==> config.mk <==
export PLATFORM = ihp-sg13g2
export DESIGN_NAME = tx_block_sr
export DESIGN_NICKNAME = d
export VERILOG_FILES = /design/src/rtl/aes_pkg.sv /design/src/rtl/flexbyte_pts_sr.sv /design/src/rtl/tx_block_sr.sv
export SDC_FILE = /design/constraint.sdc
export NUM_CORES = 1
export LEC_CHECK = 0
export BUFFER_PORTS_ARGS = -buffer_cell sg13g2_buf_2
export CAP_MARGIN = 20
export CORE_UTILIZATION = 40
export CTS_BUF_LIST = sg13g2_buf_4 sg13g2_buf_8
export CTS_CLUSTER_SIZE = 6
export DETAILED_ROUTE_END_ITERATION = 10
export MAX_ROUTING_LAYER = Metal4
export PLACE_DENSITY = 0.64
export RECOVER_POWER = 50
export SLEW_MARGIN = 15
export SYNTH_ARGS = -nofsm -noshare
export SYNTH_HDL_FRONTEND = slang
export SYNTH_SLANG_ARGS = --single-unit
==> constraint.sdc <==
create_clock -name clk -period 1.1 [get_ports clk]
set_clock_uncertainty 0.2 [all_clocks]
set_input_delay 0.275 -clock clk [delete_from_list [all_inputs] [get_ports clk]]
set_output_delay 0.275 -clock clk [all_outputs]
set_load 0.005 [all_outputs]
==> src/rtl/aes_pkg.sv <==
// Shared constants and types for the AES accelerator datapath.
// Holds the block and host-word sizes along with the transmit serializer state type.
package aes_pkg;

    localparam int AES_BLOCK_BYTES = 16;
    localparam int HOST_WORD_BYTES = 8;

    typedef logic [AES_BLOCK_BYTES*8-1:0] aes_block_t;
    typedef logic [HOST_WORD_BYTES*8-1:0] host_word_t;

    typedef enum logic {
        IDLE = 1'b0,
        SEND = 1'b1
    } tx_state_t;

endpackage

==> src/rtl/flexbyte_pts_sr.sv <==
// Parallel-to-serial byte shift register. The output word is always the most-significant
// NUM_BYTES_OUT bytes of the stored value. Each shift moves the value left by one output word.
module flexbyte_pts_sr
    import aes_pkg::*;
#(
    parameter int NUM_BYTES_IN  = AES_BLOCK_BYTES,
    parameter int NUM_BYTES_OUT = HOST_WORD_BYTES
) (
    input  logic                       clk,
    input  logic                       n_rst,
    input  logic                       load_enable,
    input  logic                       shift_enable,
    input  logic [NUM_BYTES_IN*8-1:0]  parallel_in,
    output logic [NUM_BYTES_OUT*8-1:0] serial_out
);

    localparam int IW = NUM_BYTES_IN * 8;
    localparam int OW = NUM_BYTES_OUT * 8;

    logic [IW-1:0] sr;

    // A load takes priority over a shift, so a new block can replace the last word in a single edge.
    always_ff @(posedge clk or negedge n_rst) begin
        if (!n_rst) begin
            sr <= '0;
        end else if (load_enable) begin
            sr <= parallel_in;
        end else if (shift_enable) begin
            sr <= {sr[IW-OW-1:0], {OW{1'b0}}};
        end
    end

    assign serial_out = sr[IW-1 -: OW];

endmodule

==> src/rtl/tx_block_sr.sv <==
// Block-to-word transmit serializer. Emits the most-significant word first and uses
// valid/ready handshakes on both sides. The next block can be accepted on the edge that sends the last word.
module tx_block_sr
    import aes_pkg::*;
#(
    parameter int BLOCK_BYTES = AES_BLOCK_BYTES,
    parameter int WORD_BYTES  = HOST_WORD_BYTES
) (
    input  logic                     clk,
    input  logic                     n_rst,
    input  logic [BLOCK_BYTES*8-1:0] block_in,
    input  logic                     block_valid,
    output logic                     block_ready,
    output logic [WORD_BYTES*8-1:0]  data_out,
    output logic                     out_valid,
    input  logic                     out_ready,
    output logic                     last_word,
    output logic                     busy
);

    localparam int NUM_WORDS = BLOCK_BYTES / WORD_BYTES;
    localparam int CW        = $clog2(NUM_WORDS);
    localparam logic [CW-1:0] LAST_IDX = CW'(NUM_WORDS - 1);

    tx_state_t     state, state_nxt;
    logic [CW-1:0] count, count_nxt;
    logic          xfer;
    logic          accept;

    assign busy        = (state == SEND);
    assign out_valid   = busy;
    assign last_word   = busy && (count == LAST_IDX);
    assign xfer        = out_valid && out_ready;
    assign block_ready = (state == IDLE) || (xfer && last_word);
    assign accept      = block_valid && block_ready;

    always_ff @(posedge clk or negedge n_rst) begin
        if (!n_rst) begin
            state <= IDLE;
            count <= '0;
        end else begin
            state <= state_nxt;
            count <= count_nxt;
        end
    end

    always_comb begin
        state_nxt = state;
        count_nxt = count;
        if (accept) begin
            state_nxt = SEND;
            count_nxt = '0;
        end else if (xfer) begin
            if (last_word) begin
                state_nxt = IDLE;
                count_nxt = '0;
            end else begin
                count_nxt = count + CW'(1);
            end
        end
    end

    // A shift is skipped when a load occurs, because the load replaces the whole register.
    flexbyte_pts_sr #(
        .NUM_BYTES_IN  (BLOCK_BYTES),
        .NUM_BYTES_OUT (WORD_BYTES)
    ) u_pts_sr (
        .clk          (clk),
        .n_rst        (n_rst),
        .load_enable  (accept),
        .shift_enable (xfer && !accept),
        .parallel_in  (block_in),
        .serial_out   (data_out)
    );

endmodule

# Word-level counts from Yosys, hierarchy flattened
# Index checks and enable logic that the tools add are counted.
dict set report classes {
  mux 8
  add_sub_neg 1
  n_bitwise 1
  n_reduce_logical 11
}
# cell count
set ops {}
lappend ops {{two-way mux 128 bit} 2}
lappend ops {{two-way mux 1 bit} 6}
lappend ops {{nonzero test 2 bit} 3}
lappend ops {{logical AND 1 bit} 5}
lappend ops {{AND reduction 2 bit} 1}
lappend ops {{adder 1 bit, second input constant} 1}
lappend ops {{logical NOT 1 bit} 1}
lappend ops {{logical OR 1 bit} 1}
lappend ops {{NOT 1 bit} 1}
dict set report word_totals {
  output_inout_bits 68
  elab_cells 24
  inputBits 132
  reg_bits 130
}

# Longest topological paths before layout
# Gate-level depths: netlist of the first run.
dict set report logic_depth {
  depth_word 8
  ltp_mapped 6
  depth_no_buf 3
}

# Hierarchy
# Synthesis of the first run repeated with hierarchy kept, for this count alone.
dict set report unflattened {
  cells_unflattened 561
  area_unflattened_um2 11800.9
}
# module instances area_per_inst_um2 cells_per_inst seq_area_each_um2
set by_module_without_submodules {}
lappend by_module_without_submodules {flexbyte_pts_sr 1 11586.8 547 6270.6}
lappend by_module_without_submodules {tx_block_sr 1 214.1 14 98.0}

# Worst setup path after synthesis of the first run
# OpenSTA, ideal clock, no wires.
dict set report synth_timing {
  path_type {input -> register}
  start {input block_valid}
  end {register u_pts_sr.sr[100]}
  t_arrival_ns 0.782
  setup_time_ns 0.139
  required_time_ns 0.761
  setup_slack_ns -0.021
  stages 6
  n_path_buf 3
  path_cell_list {buf_8 -> and2_2 -> buf_16 -> buf_16 -> o21ai_1 -> a221oi_1}
}
dict set report synth_via {
  elab_chain_len 4
  elab_cells_between_ends 5
  classes_between {mux (1); reduce/logical (4)}
}
# item line_no
set synth_lines {}
lappend synth_lines {{start: declaration} tx_block_sr.sv:12} ;# input logic block_valid,
lappend synth_lines {{logical AND 1 bit *} tx_block_sr.sv:35} ;# assign accept = block_valid && block_ready;
lappend synth_lines {{logical NOT 1 bit} tx_block_sr.sv:71} ;# .shift_enable (xfer && !accept),
lappend synth_lines {{logical AND 1 bit} tx_block_sr.sv:71}
lappend synth_lines {{nonzero test 2 bit (no source line)} -}
lappend synth_lines {{end signal: assignment} flexbyte_pts_sr.sv:27} ;# sr <= parallel_in;
lappend synth_lines {{end signal: assignment} flexbyte_pts_sr.sv:29} ;# sr <= {sr[IW-OW-1:0], {OW{1'b0}}};
lappend synth_lines {{end: declaration} flexbyte_pts_sr.sv:20} ;# logic [IW-1:0] sr;
# Every way passes the cells marked *; elsewhere a longest branch is shown, timed or not.
# A chain may end at the register's enable or synchronous reset.

# Final worst setup path of the first run
dict set report layout_timing {
  start {register state, in the netlist busy}
  end {output busy}
}
# item line_no
set layout_lines {}
lappend layout_lines {{start: declaration} tx_block_sr.sv:25} ;# tx_state_t state, state_nxt;
lappend layout_lines {{start signal: assignment} tx_block_sr.sv:42} ;# state <= state_nxt;
lappend layout_lines {{end: declaration} tx_block_sr.sv:18} ;# output logic busy
# No word-level cell between the ends.

==> results of run 1 <==
[metrics by stage]
step / worst slack, ps / instance area [sq um] / TNS [ps] / total power, mW / hold WS (ps)
after CTS: -212.4 / 20130 / -14370 / 17.98 / 39.19
after floorplan: -13.95 / 15340 / -559.0 / 11.32 / 84.39
final: -182.2 / 20610 / -13300 / 18.45 / 65.68
after global placement: -217.6 / 17620 / -21400 / 12.64 / 100.8
after global routing: -233.0 / 20610 / -21600 / 19.31 / 36.94
after detailed placement: -276.1 / 17620 / -25540 / 12.72 / 103.9
[state kept, by name (all words and copies together) (netlist names)]
| register | count |
|---|---|
| busy | 1 |
| count | 1 |
| u_pts_sr.sr | 128 |
[routing by layer]
metal / track usage (%) / part of all wire (%)
Metal5: - / 0
Metal4: 0.2357 / 2.5
Metal3: 13.27 / 43
Metal2: 21.60 / 54
[cells in the final DEF, fill, tap and decap left out]
cell type,count
buf_2,219
inv_1,133
buf_8,122
buf_1,97
nor2_1,78
dfrbpq_1,70
o21ai_1,65
nand2b_1,64
nand3b_1,64
mux2_1,64
a221oi_1,64
a21o_1,64
dlygate4sd3_1,64
dfrbpq_2,60
nor2_2,50
buf_4,17
buf_16,10
nand2_2,2
and2_1,1
and2_2,1
nor2b_1,1
a21oi_2,1
mux2_2,1
nand2_1,1
nand3_1,1
[power by group through the flow]
| stage | Sequential, mW | Combinational, mW | Clock, mW |
|---|---|---|---|
| global placement | 8.46 | 4.19 | 0 |
| global route | 8.65 | 5.48 | 5.17 |
| finish | 8.54 | 5.01 | 4.90 |
| floorplan | 8.24 | 3.08 | 0 |
| detailed placement | 8.46 | 4.26 | 0 |
| CTS | 8.48 | 4.56 | 4.94 |
[worst max-delay path, delay by kind of cell (launching register included)]
family / cells / cell delay, ps
buffers and inverters: 4 / 300
flip-flops: 1 / 210
[logic make-up after synthesis]
| family | count (synthesis) | share of synthesized area, % |
|---|---|---|
| compound gates | 194 | 15.31 |
| simple gates | 263 | 16.73 |
| buf+inv | 269 | 18.68 |
| mux | 65 | 7.710 |
| flops | 130 | 41.57 |
[cell type report]
| type | instances | area [sq um] | area share [%] |
|---|---|---|---|
| inverter | 130 | 707.6 | 3.433 |
| clock buffer | 49 | 1156 | 5.607 |
| clock inverter | 3 | 16.33 | 0.07922 |
| timing repair buffer | 480 | 6158 | 29.87 |
| multi-input combinational | 522 | 6098 | 29.58 |
| sequential | 130 | 6477 | 31.42 |
[Yosys cell counts (all sizes together)]
library cell	instances	area (sq um)
nand3	1	9.072
inv	130	707.6
mux2	65	1181
buf	139	2154
a21o	64	812.9
and2	2	19.96
nand2b	64	580.6
nand3b	64	812.9
nor2	128	1110
o21ai	65	589.7
nor2b	1	9.072
a221oi	64	929.0
dfrbpq	130	6369
a21oi	1	14.52
nand2	3	21.77
[how the worst max path moves through the flow]
stage | end | slack, ps | startpoint | cells past startpoint
3_5_place_dp | u_pts_sr.sr[123] | -280 | block_valid | 6
2_1_floorplan | u_pts_sr.sr[100] | -10 | block_valid | 6
6_report | busy | -180 | busy | 4
4_1_cts | out_valid | -210 | busy | 4
5_1_grt | busy | -230 | busy | 4
3_3_place_gp | u_pts_sr.sr[96] | -220 | block_valid | 6
[repair_timing]
action,in CTS,in global routing
endpoints found under the setup margin,112,190
endpoints found under the hold margin,64,0
resized for setup,51,65
pin swaps,2,12
setup buffers,5,29
hold buffers,64,0
gates cloned,0,0
==> reports/metrics.yaml, run 1 <==
outcome: "finished with violations"
violations: "fanout limit, setup timing"
path_class: "reg2out"
postRouteWirelength_mm: 34.95
fin_util_pct: 54.73
portBuffers: 199
post_drt_wl_per_cell_um: 26.60
clk_path_buf_depth: 3
hold_start: "block_in[66]"
wl_metal3_mm: 15.07
fanout_violations: 1
layout_setup_ws_ps: -182.2
die_w_um: 230.7
r2r_start: "busy"
vias_per_cell: 5.574
fmax_mhz: 779.9
cpMaxStageDelayCell: "dfrbpq_2"
drt_iter0_drc: 362
track_usage_pct: 11.84
rsz0062_at_grt: "true"
core-area_sq_um: 37660
avgSynthCellArea_sq_um: 16.63
yosysSeqAreaShare_pct: 41.57
rows: 51
h-tree-depth: 5
intPower_mw: 14.25
cp.required_ps: 620
yosysWarnings: 1
antennaDiodeCount: 0
p_switching_mw: 4.195
synth_nets: 1053
grt-ovfl-total: 0
fin_cells: 1314
dp.cells: 1164
clock_latency_ps: 310
antenna_found_initial: 0
first_pass_iters: 5
hold_path_end: "u_pts_sr.sr[66]"
n_fill_cell: 2029
die_h_um: 230.7
gp_congestion: 0.6697
period_share_pct: 116.6
yosysUniqueCellTypes: 22
finalSetupViolCount: 133
grt_pass1_vias: 7754
power_density_nw_per_um2: 895.0
worst-r2r-cell-count: 7
wirelength_metal2_mm: 19.03
numCtsBuffers: 49
reg2reg_setup_slack_ps: -150
grt_max_degree: 17
min_path_cells: 4
power_frac_clock_pct: 26.5
clock_sinks: 130
p_sw_share_pct: 22.74
p_leak_nw: 1262
period_minus_slack_ps: 1282
hpwl_mm: 26.50
syn_inst: 921
irDropWorstVdd_mv: 34.60
die_area_sq_um: 53230
pwr-share-seq_pct: 46.3
nets: 1445
hold_violations: 0
hp-class: "in2reg"
drv_slew: 0
io_pins: 200
cts_root_buffer: "buf_8"
endpoint_kind: "primary output"
max_slew_margin_pct: 90.01
layout-drive-gt1-share_pct: 36.76
crit_fanout: 4
cts_tree: "done"
path_clk_slew_ps: 20
cpPeakStageDelay_ps: 210
routed-wl-metal4_um: 857
cap_viol_max_count: 0
synth-seq-cells: 130
drc: 0
startpoint_type: "flip-flop"
vias: 7324
tightest_slew_ps: 250.4
synth_area_sq_um: 15320
grt_pass1_wl_mm: 53.68
taps: 0
syn_to_final_growth_pct: 34.55
start_util_pct: 40.68
antenna_left: 0
r2r-end: "u_pts_sr.sr[58]"
comb_power_share_pct: 27.2
crit_arrival_ps: 810
crit_chain: "buf_8 > buf_16 > buf_16 > buf_8"
Note: power is estimated with default switching activity, not from simulation.
==> inputs of run 2 (changes only) <==
--- a/config.mk
+++ b/config.mk
@@ -5,14 +5,17 @@
 export SDC_FILE = /design/constraint.sdc
 export NUM_CORES = 1
 export LEC_CHECK = 0
+export ABC_AREA = 1
 export BUFFER_PORTS_ARGS = -buffer_cell sg13g2_buf_2
 export CAP_MARGIN = 20
+export CORE_ASPECT_RATIO = 1.25
+export CORE_MARGIN = 25
 export CORE_UTILIZATION = 40
 export CTS_BUF_LIST = sg13g2_buf_4 sg13g2_buf_8
 export CTS_CLUSTER_SIZE = 6
 export DETAILED_ROUTE_END_ITERATION = 10
 export MAX_ROUTING_LAYER = Metal4
-export PLACE_DENSITY = 0.64
+export PLACE_DENSITY = 0.66
 export RECOVER_POWER = 50
 export SLEW_MARGIN = 15
 export SYNTH_ARGS = -nofsm -noshare
==> reports/metrics.yaml, run 2 <==
reg2reg_setup_slack_ps: -170  # was -150 ps
dp.cells: 1047  # was 1164
taps: 0  # unchanged
finalPower_mw: 18.43  # was 18.45 mW
clock_sinks: 130  # unchanged
fanout_violations: 1  # unchanged
yosysUniqueCellTypes: 13  # was 22
fin_cells: 1173  # was 1314
yosysSeqAreaShare_pct: 51.73  # was 41.57%
vias: 6278  # was 7324
layout_setup_ws_ps: -183.1  # was -182.2 ps
worst-r2r-cell-count: 9  # was 7
hold_violations: 0  # unchanged
synth_nets: 974  # was 1053
grt_pass1_vias: 6650  # was 7754
pwr-share-seq_pct: 48.1  # was 46.3%
crit_arrival_ps: 810  # about the same
cts_root_buffer: "buf_8"  # unchanged
synth.top_cell.area_share_pct: 51.73  # was 41.57%
track_usage_pct: 11.14  # was 11.84%
cap_viol_max_count: 0  # unchanged
drv_slew: 0  # unchanged
synth_commonest_cells: "nand2_1, nand3_1, dfrbpq_1, inv_1, buf_1"  # was dfrbpq_1, inv_1, nor2_1, buf_1, o21ai_1
vias_per_cell: 5.352  # was 5.574
outcome: "finished with violations"  # unchanged
drt_iter0_drc: 411  # was 362
layout-drive-gt1-share_pct: 32.74  # was 36.76%
synth_area_leaders: "dfrbpq_1, nand3_1, nand2_1"  # was dfrbpq_1, mux2_1, a221oi_1
clk_path_buf_depth: 3  # unchanged
postRouteWirelength_mm: 30.68  # was 34.95 mm
grt-ovfl-total: 0  # unchanged
numCtsBuffers: 49  # unchanged
ys.flop_type: "dfrbpq_1"  # unchanged
design_area_sq_um: 17490  # was 20610 sq um
irDropWorstVdd_mv: 18.23  # was 34.60 mV
netlist.top_cell.by_area: "dfrbpq_1"  # unchanged
yosysWarnings: 1  # unchanged
dpl_cell_area_sq_um: 14930  # was 17620 sq um
n_fill_cell: 1591  # was 2029
wirelength_metal2_mm: 17.20  # was 19.03 mm
post_drt_wl_per_cell_um: 26.15  # was 26.60 um
yosysMostFrequentCell: "nand2_1"
synth-seq-cells: 130  # unchanged
pre_cts_slack_ps: -300.7  # was -276.1 ps
fin_hold_ws_ps: 27.48  # was 65.68 ps
hpwl_mm: 23.00  # was 26.50 mm
cts_tree: "done"  # unchanged
comb_power_share_pct: 25.6  # was 27.2%
routed-wl-metal4_um: 970  # was 857 um
startpoint_type: "flip-flop"  # unchanged
core-area_sq_um: 30070  # was 37660 sq um
layout.cells.most_common: "buf_2"  # unchanged
fin_util_pct: 58.17  # was 54.73%
largest-register: "u_pts_sr.sr"  # unchanged
antenna_found_initial: 0  # unchanged
multi_input_area_sq_um: 3832  # was 6098 sq um
synth_area_sq_um: 12310  # was 15320 sq um
period_minus_slack_ps: 1283  # was 1282 ps
hold_start: "block_valid"  # was block_in[66]
largest_register_ffs: 128  # unchanged
path_clk_slew_ps: 20  # about the same
r2r-end: "u_pts_sr.sr[77]"  # was u_pts_sr.sr[58]
power_density_nw_per_um2: 1054  # was 895.0 nW/um^2
clock_latency_ps: 290  # was 310 ps
p_switching_mw: 4.090  # was 4.195 mW
max_slew_margin_pct: 88.11  # was 90.01%
violations: "fanout limit, setup timing"  # unchanged
p_leak_nw: 948.5  # was 1262 nW
nets: 1305  # was 1445
tns_ps: -12950  # was -13300 ps
first_pass_iters: 4  # was 5
grt_pass1_wl_mm: 46.79  # was 53.68 mm
start_util_pct: 40.94  # was 40.68%
gp_congestion: 0.6663  # was 0.6697
endpoint_kind: "primary output"  # unchanged
regArea_sq_um: 6399  # was 6477 sq um
rows: 51  # unchanged
die_area_sq_um: 50930  # was 53230 sq um
final_cell_mix: "buf_2, nand3_1, nand2_1"  # was buf_2, inv_1, buf_8
p_sw_share_pct: 22.19  # was 22.74%
r2r_start: "busy"  # unchanged
portBuffers: 199  # unchanged
rsz0062_at_grt: "true"  # unchanged
antennaDiodeCount: 0  # unchanged
hp-class: "in2reg"  # unchanged
power_frac_clock_pct: 26.3  # was 26.5%
grt_max_degree: 17  # unchanged
io_pins: 200  # unchanged
hold_path_end: "busy"  # was u_pts_sr.sr[66]
antenna_left: 0  # unchanged
syn_to_final_growth_pct: 42.09  # was 34.55%
drc: 0  # unchanged
path_class: "reg2out"  # unchanged
die_w_um: 206.9  # was 230.7 um
avgSynthCellArea_sq_um: 14.62  # was 16.63 sq um
maxUsedRoutingLayer: "Metal4"  # unchanged
min_path_cells: 4  # unchanged
crit_fanout: 2  # was 4
syn_inst: 842  # was 921
cp.required_ps: 620  # about the same
fmax_mhz: 779.4  # was 779.9 MHz
period_share_pct: 116.6  # about the same
finalSetupViolCount: 131  # was 133
intPower_mw: 14.34  # was 14.25 mW
tightest_slew_ps: 298.0  # was 250.4 ps
wl_metal3_mm: 12.51  # was 15.07 mm
die_h_um: 246.1  # was 230.7 um
h-tree-depth: 5  # unchanged
run 2: final cells by class:
| type | count | share of cell area (%) |
|---|---|---|
| clock inverter | 2 | 0.06223 |
| inverter | 131 | 4.149 |
| sequential | 130 | 36.58 |
| timing repair buffer | 404 | 30.69 |
| clock buffer | 49 | 6.607 |
| multi-input combinational | 457 | 21.91 |
run 2: power by group through the flow:
stage                     sequential (mW)  combinational [mW]  clock, mW
after CTS                            8.83                4.54       4.91
after global placement               8.84                4.15          0
final                                8.87                4.71       4.85
after detailed placement             8.85                4.20          0
after floorplan                      8.73                2.47          0
after global routing                 8.98                5.21       5.17
run 2: logic make-up after synthesis:
group,synth area share [%]
buffers and inverters,17.35
AND/OR/NAND/NOR,26.06
flip-flops,51.73
AO/OA/AOI/OAI,4.864
run 2: worst max-delay path, stage by stage, from the launching register on:
cell	delay (ps)
dfrbpq_2	190
nand2_2	30
nand2_2	70
buf_8	90
buf_16	70
buf_8	70
run 2: routing by layer:
| layer | track usage, % | vias to the layer above |
|---|---|---|
| Metal1 | - | 3349 |
| Metal2 | 21.20 | 2799 |
| Metal3 | 11.75 | 130 |
| Metal4 | 0.3070 | 0 |
| Metal5 | - | - |
run 2: what timing repair did:
item	CTS	global route
pin swaps	4	5
hold buffers	64	0
setup buffers	8	4
cloned	0	0
gates resized for setup	20	40
hold endpoints to repair	64	0
setup endpoints to repair	109	148
run 2: worst max path at each step:
| stage | start | endpoint | depth (start not counted) |
|---|---|---|---|
| after floorplan | block_valid | u_pts_sr.sr[113] | 8 |
| after global placement | block_valid | u_pts_sr.sr[103] | 8 |
| after detailed placement | block_valid | u_pts_sr.sr[103] | 8 |
| after CTS | count | block_ready | 5 |
| after global routing | count | last_word | 5 |
| final | count | block_ready | 5 |
==> inputs of run 3 (changes only) <==
--- a/config.mk
+++ b/config.mk
@@ -15,7 +15,7 @@
 export CTS_CLUSTER_SIZE = 6
 export DETAILED_ROUTE_END_ITERATION = 10
 export MAX_ROUTING_LAYER = Metal4
-export PLACE_DENSITY = 0.66
+export PLACE_DENSITY = 0.64
 export RECOVER_POWER = 50
 export SLEW_MARGIN = 15
 export SYNTH_ARGS = -nofsm -noshare
==> constraint.sdc (replaced) <==
create_clock -name clk -period 1.3 [get_ports clk]
set_clock_uncertainty 0.2 [all_clocks]
set_input_delay 0.325 -clock clk [delete_from_list [all_inputs] [get_ports clk]]
set_output_delay 0.325 -clock clk [all_outputs]
set_load 0.005 [all_outputs]
==> reports/metrics.yaml, run 3 (synthesized netlist as in run 2, its figures left out) <==
cp.required_ps: 770  # was 620 ps
crit_arrival_ps: 720  # was 810 ps
crit_fanout: 3  # was 2
final_cell_mix: "buf_2, nand3_1, nand2_1"  # unchanged
io_pins: 200  # unchanged
cts_tree: "done"  # unchanged
cap_viol_max_count: 0  # unchanged
cpMaxStageDelayCell: "dfrbpq_2"  # unchanged
p_leak_nw: 961.8  # was 948.5 nW
antennaDiodeCount: 0  # unchanged
nets: 1306  # was 1305
crit_start: "count"  # unchanged
r2r_start: "busy"  # unchanged
layout.cells.most_common: "buf_2"  # unchanged
cp_top_family: "flip-flops"  # was buffers and inverters
taps: 0  # unchanged
drc: 0  # unchanged
post_drt_wl_per_cell_um: 24.79  # was 26.15 um
largest-register: "u_pts_sr.sr"  # unchanged
vias_per_cell: 5.164  # was 5.352
tns_ps: 0  # was -12950 ps
numCtsBuffers: 49  # unchanged
fmax_mhz: 802.9
first_pass_iters: 5  # was 4
outcome: "finished with violations"  # unchanged
n_fill_cell: 1687  # was 1591
rsz0062_at_grt: "true"  # unchanged
fanout_violations: 1  # unchanged
startpoint_type: "flip-flop"  # unchanged
power_density_nw_per_um2: 888.6  # was 1054 nW/um^2
hpwl_mm: 22.85  # was 23.00 mm
cts_root_buffer: "buf_8"  # unchanged
h-tree-depth: 5  # unchanged
clock_latency_ps: 300  # was 290 ps
path_class: "reg2out"  # unchanged
antenna_found_initial: 0  # unchanged
grt_pass1_wl_mm: 44.11  # was 46.79 mm
rows: 51  # unchanged
hold_start: "block_in[44]"  # was block_valid
cpPeakStageDelay_ps: 190  # about the same
antenna_left: 0  # unchanged
portBuffers: 199  # unchanged
hold_violations: 0  # unchanged
max_slew_margin_pct: 90.12  # was 88.11%
tightest_slew_ps: 247.6  # was 298.0 ps
violations: "fanout limit"  # was fanout limit, setup timing
drv_slew: 0  # unchanged
irDropWorstVdd_mv: 16.23  # was 18.23 mV
finalPower_mw: 14.93  # was 18.43 mW
crit_buf_inv: 1  # was 3
finalSetupViolCount: 0  # was 131
period_share_pct: 95.81
vias: 6062  # was 6278
gp_congestion: 0.6726  # was 0.6663
grt_max_degree: 17  # unchanged
path_clk_slew_ps: 20  # about the same
start_util_pct: 40.94  # unchanged
track_usage_pct: 10.50  # was 11.14%
hp-class: "in2reg"  # unchanged
largest_register_ffs: 128  # unchanged
syn_to_final_growth_pct: 36.46  # was 42.09%
clock_sinks: 130  # unchanged
postRouteWirelength_mm: 29.11  # was 30.68 mm
layout-drive-gt1-share_pct: 28.88  # was 32.74%
grt_pass1_vias: 6520  # was 6650
clk_path_buf_depth: 3  # unchanged
drt_iter0_drc: 279  # was 411
die_area_sq_um: 50930  # unchanged
crit_chain: "nand2_2 > nand2_2 > buf_2"  # was nand2_2 > nand2_2 > buf_8 > buf_16 > buf_8
die_h_um: 246.1  # unchanged
endpoint_kind: "primary output"  # unchanged
critPathMostFrequentCell: "nand2_2"
period_minus_slack_ps: 1246
die_w_um: 206.9  # unchanged
grt-ovfl-total: 0  # unchanged
core-area_sq_um: 30070  # unchanged
[run 3: cell count changes in the layout (fill, tap and decap cells not counted)]
cell,before,now
inv_4,2,1
buf_2,220,223
buf_8,110,95
nand2_2,13,8
buf_1,38,68
inv_1,130,131
buf_16,10,1
nand2_1,186,191
dfrbpq_1,113,128
dlygate4sd3_1,64,59
buf_4,11,8
dfrbpq_2,17,2
[run 3: where the power goes]
| group | internal [mW] | switching, mW |
|---|---|---|
| clock network | 2.75 | 1.31 |
| registers | 7.14 | 0.342 |
| logic | 1.74 | 1.65 |
[run 3: final cells by class]
| class | instances | area, sq um | area share, % |
|---|---|---|---|
| clock inverter | 2 | 10.89 | 0.06480 |
| multi-input combinational | 457 | 3814 | 22.70 |
| sequential | 130 | 6372 | 37.93 |
| clock buffer | 49 | 1156 | 6.880 |
| inverter | 131 | 720.3 | 4.288 |
| timing repair buffer | 405 | 4727 | 28.13 |
[run 3: what timing repair did]
action	CTS	global route
hold buffers	58	1
setup buffers	2	6
pin swaps	0	2
resized for setup	5	5
setup endpoints to repair	4	28
endpoints found under the hold margin	58	1
[run 3: worst register-to-register path: cells and delay by family (launching register included)]
| family | cells | stage delay (ps) |
|---|---|---|
| buffers and inverters | 4 | 410 |
| AND/OR/NAND/NOR | 3 | 210 |
| flip-flops | 1 | 210 |
| AO/OA/AOI/OAI | 1 | 80 |
[run 3: path summary, 6_finish.rpt]
| path | cells past startpoint | slack [ps] | end |
|---|---|---|---|
| max in group asynchronous | 4 | 90 | u_pts_sr.sr[126] |
| min reg2reg | 2 | 90 | u_pts_sr.sr[74] |
| max reg2reg | 8 | 60 | u_pts_sr.sr[88] |
| min | 3 | 20 | u_pts_sr.sr[44] |
| max | 3 | 50 | block_ready |
| min in group asynchronous | 1 | 140 | u_pts_sr.sr[110] |
[run 3: stage by stage]
stage                     utilization [%]  hold WS, ps  cell area, sq um  cells  worst slack, ps
after floorplan                         -        68.14             12310    842            88.90
after CTS                           56.09        2.301             16870   1168            10.91
after global placement              48.85        79.71             14690   1053           -67.04
after global routing                55.86        1.576             16800   1174           -10.91
after detailed placement            48.95        81.24             14720   1057           -203.4
final                               55.86        21.88             16800   1174            54.49
[run 3: layer usage]
layer | part of all wire, % | vias up | track usage [%] | routed length [um]
Metal5 | 0 | - | - | 0
Metal2 | 54 | 2629 | 18.71 | 15610
Metal3 | 45 | 77 | 12.18 | 12970
Metal4 | 1.8 | 0 | 0.1962 | 527
Metal1 | - | 3356 | - | -
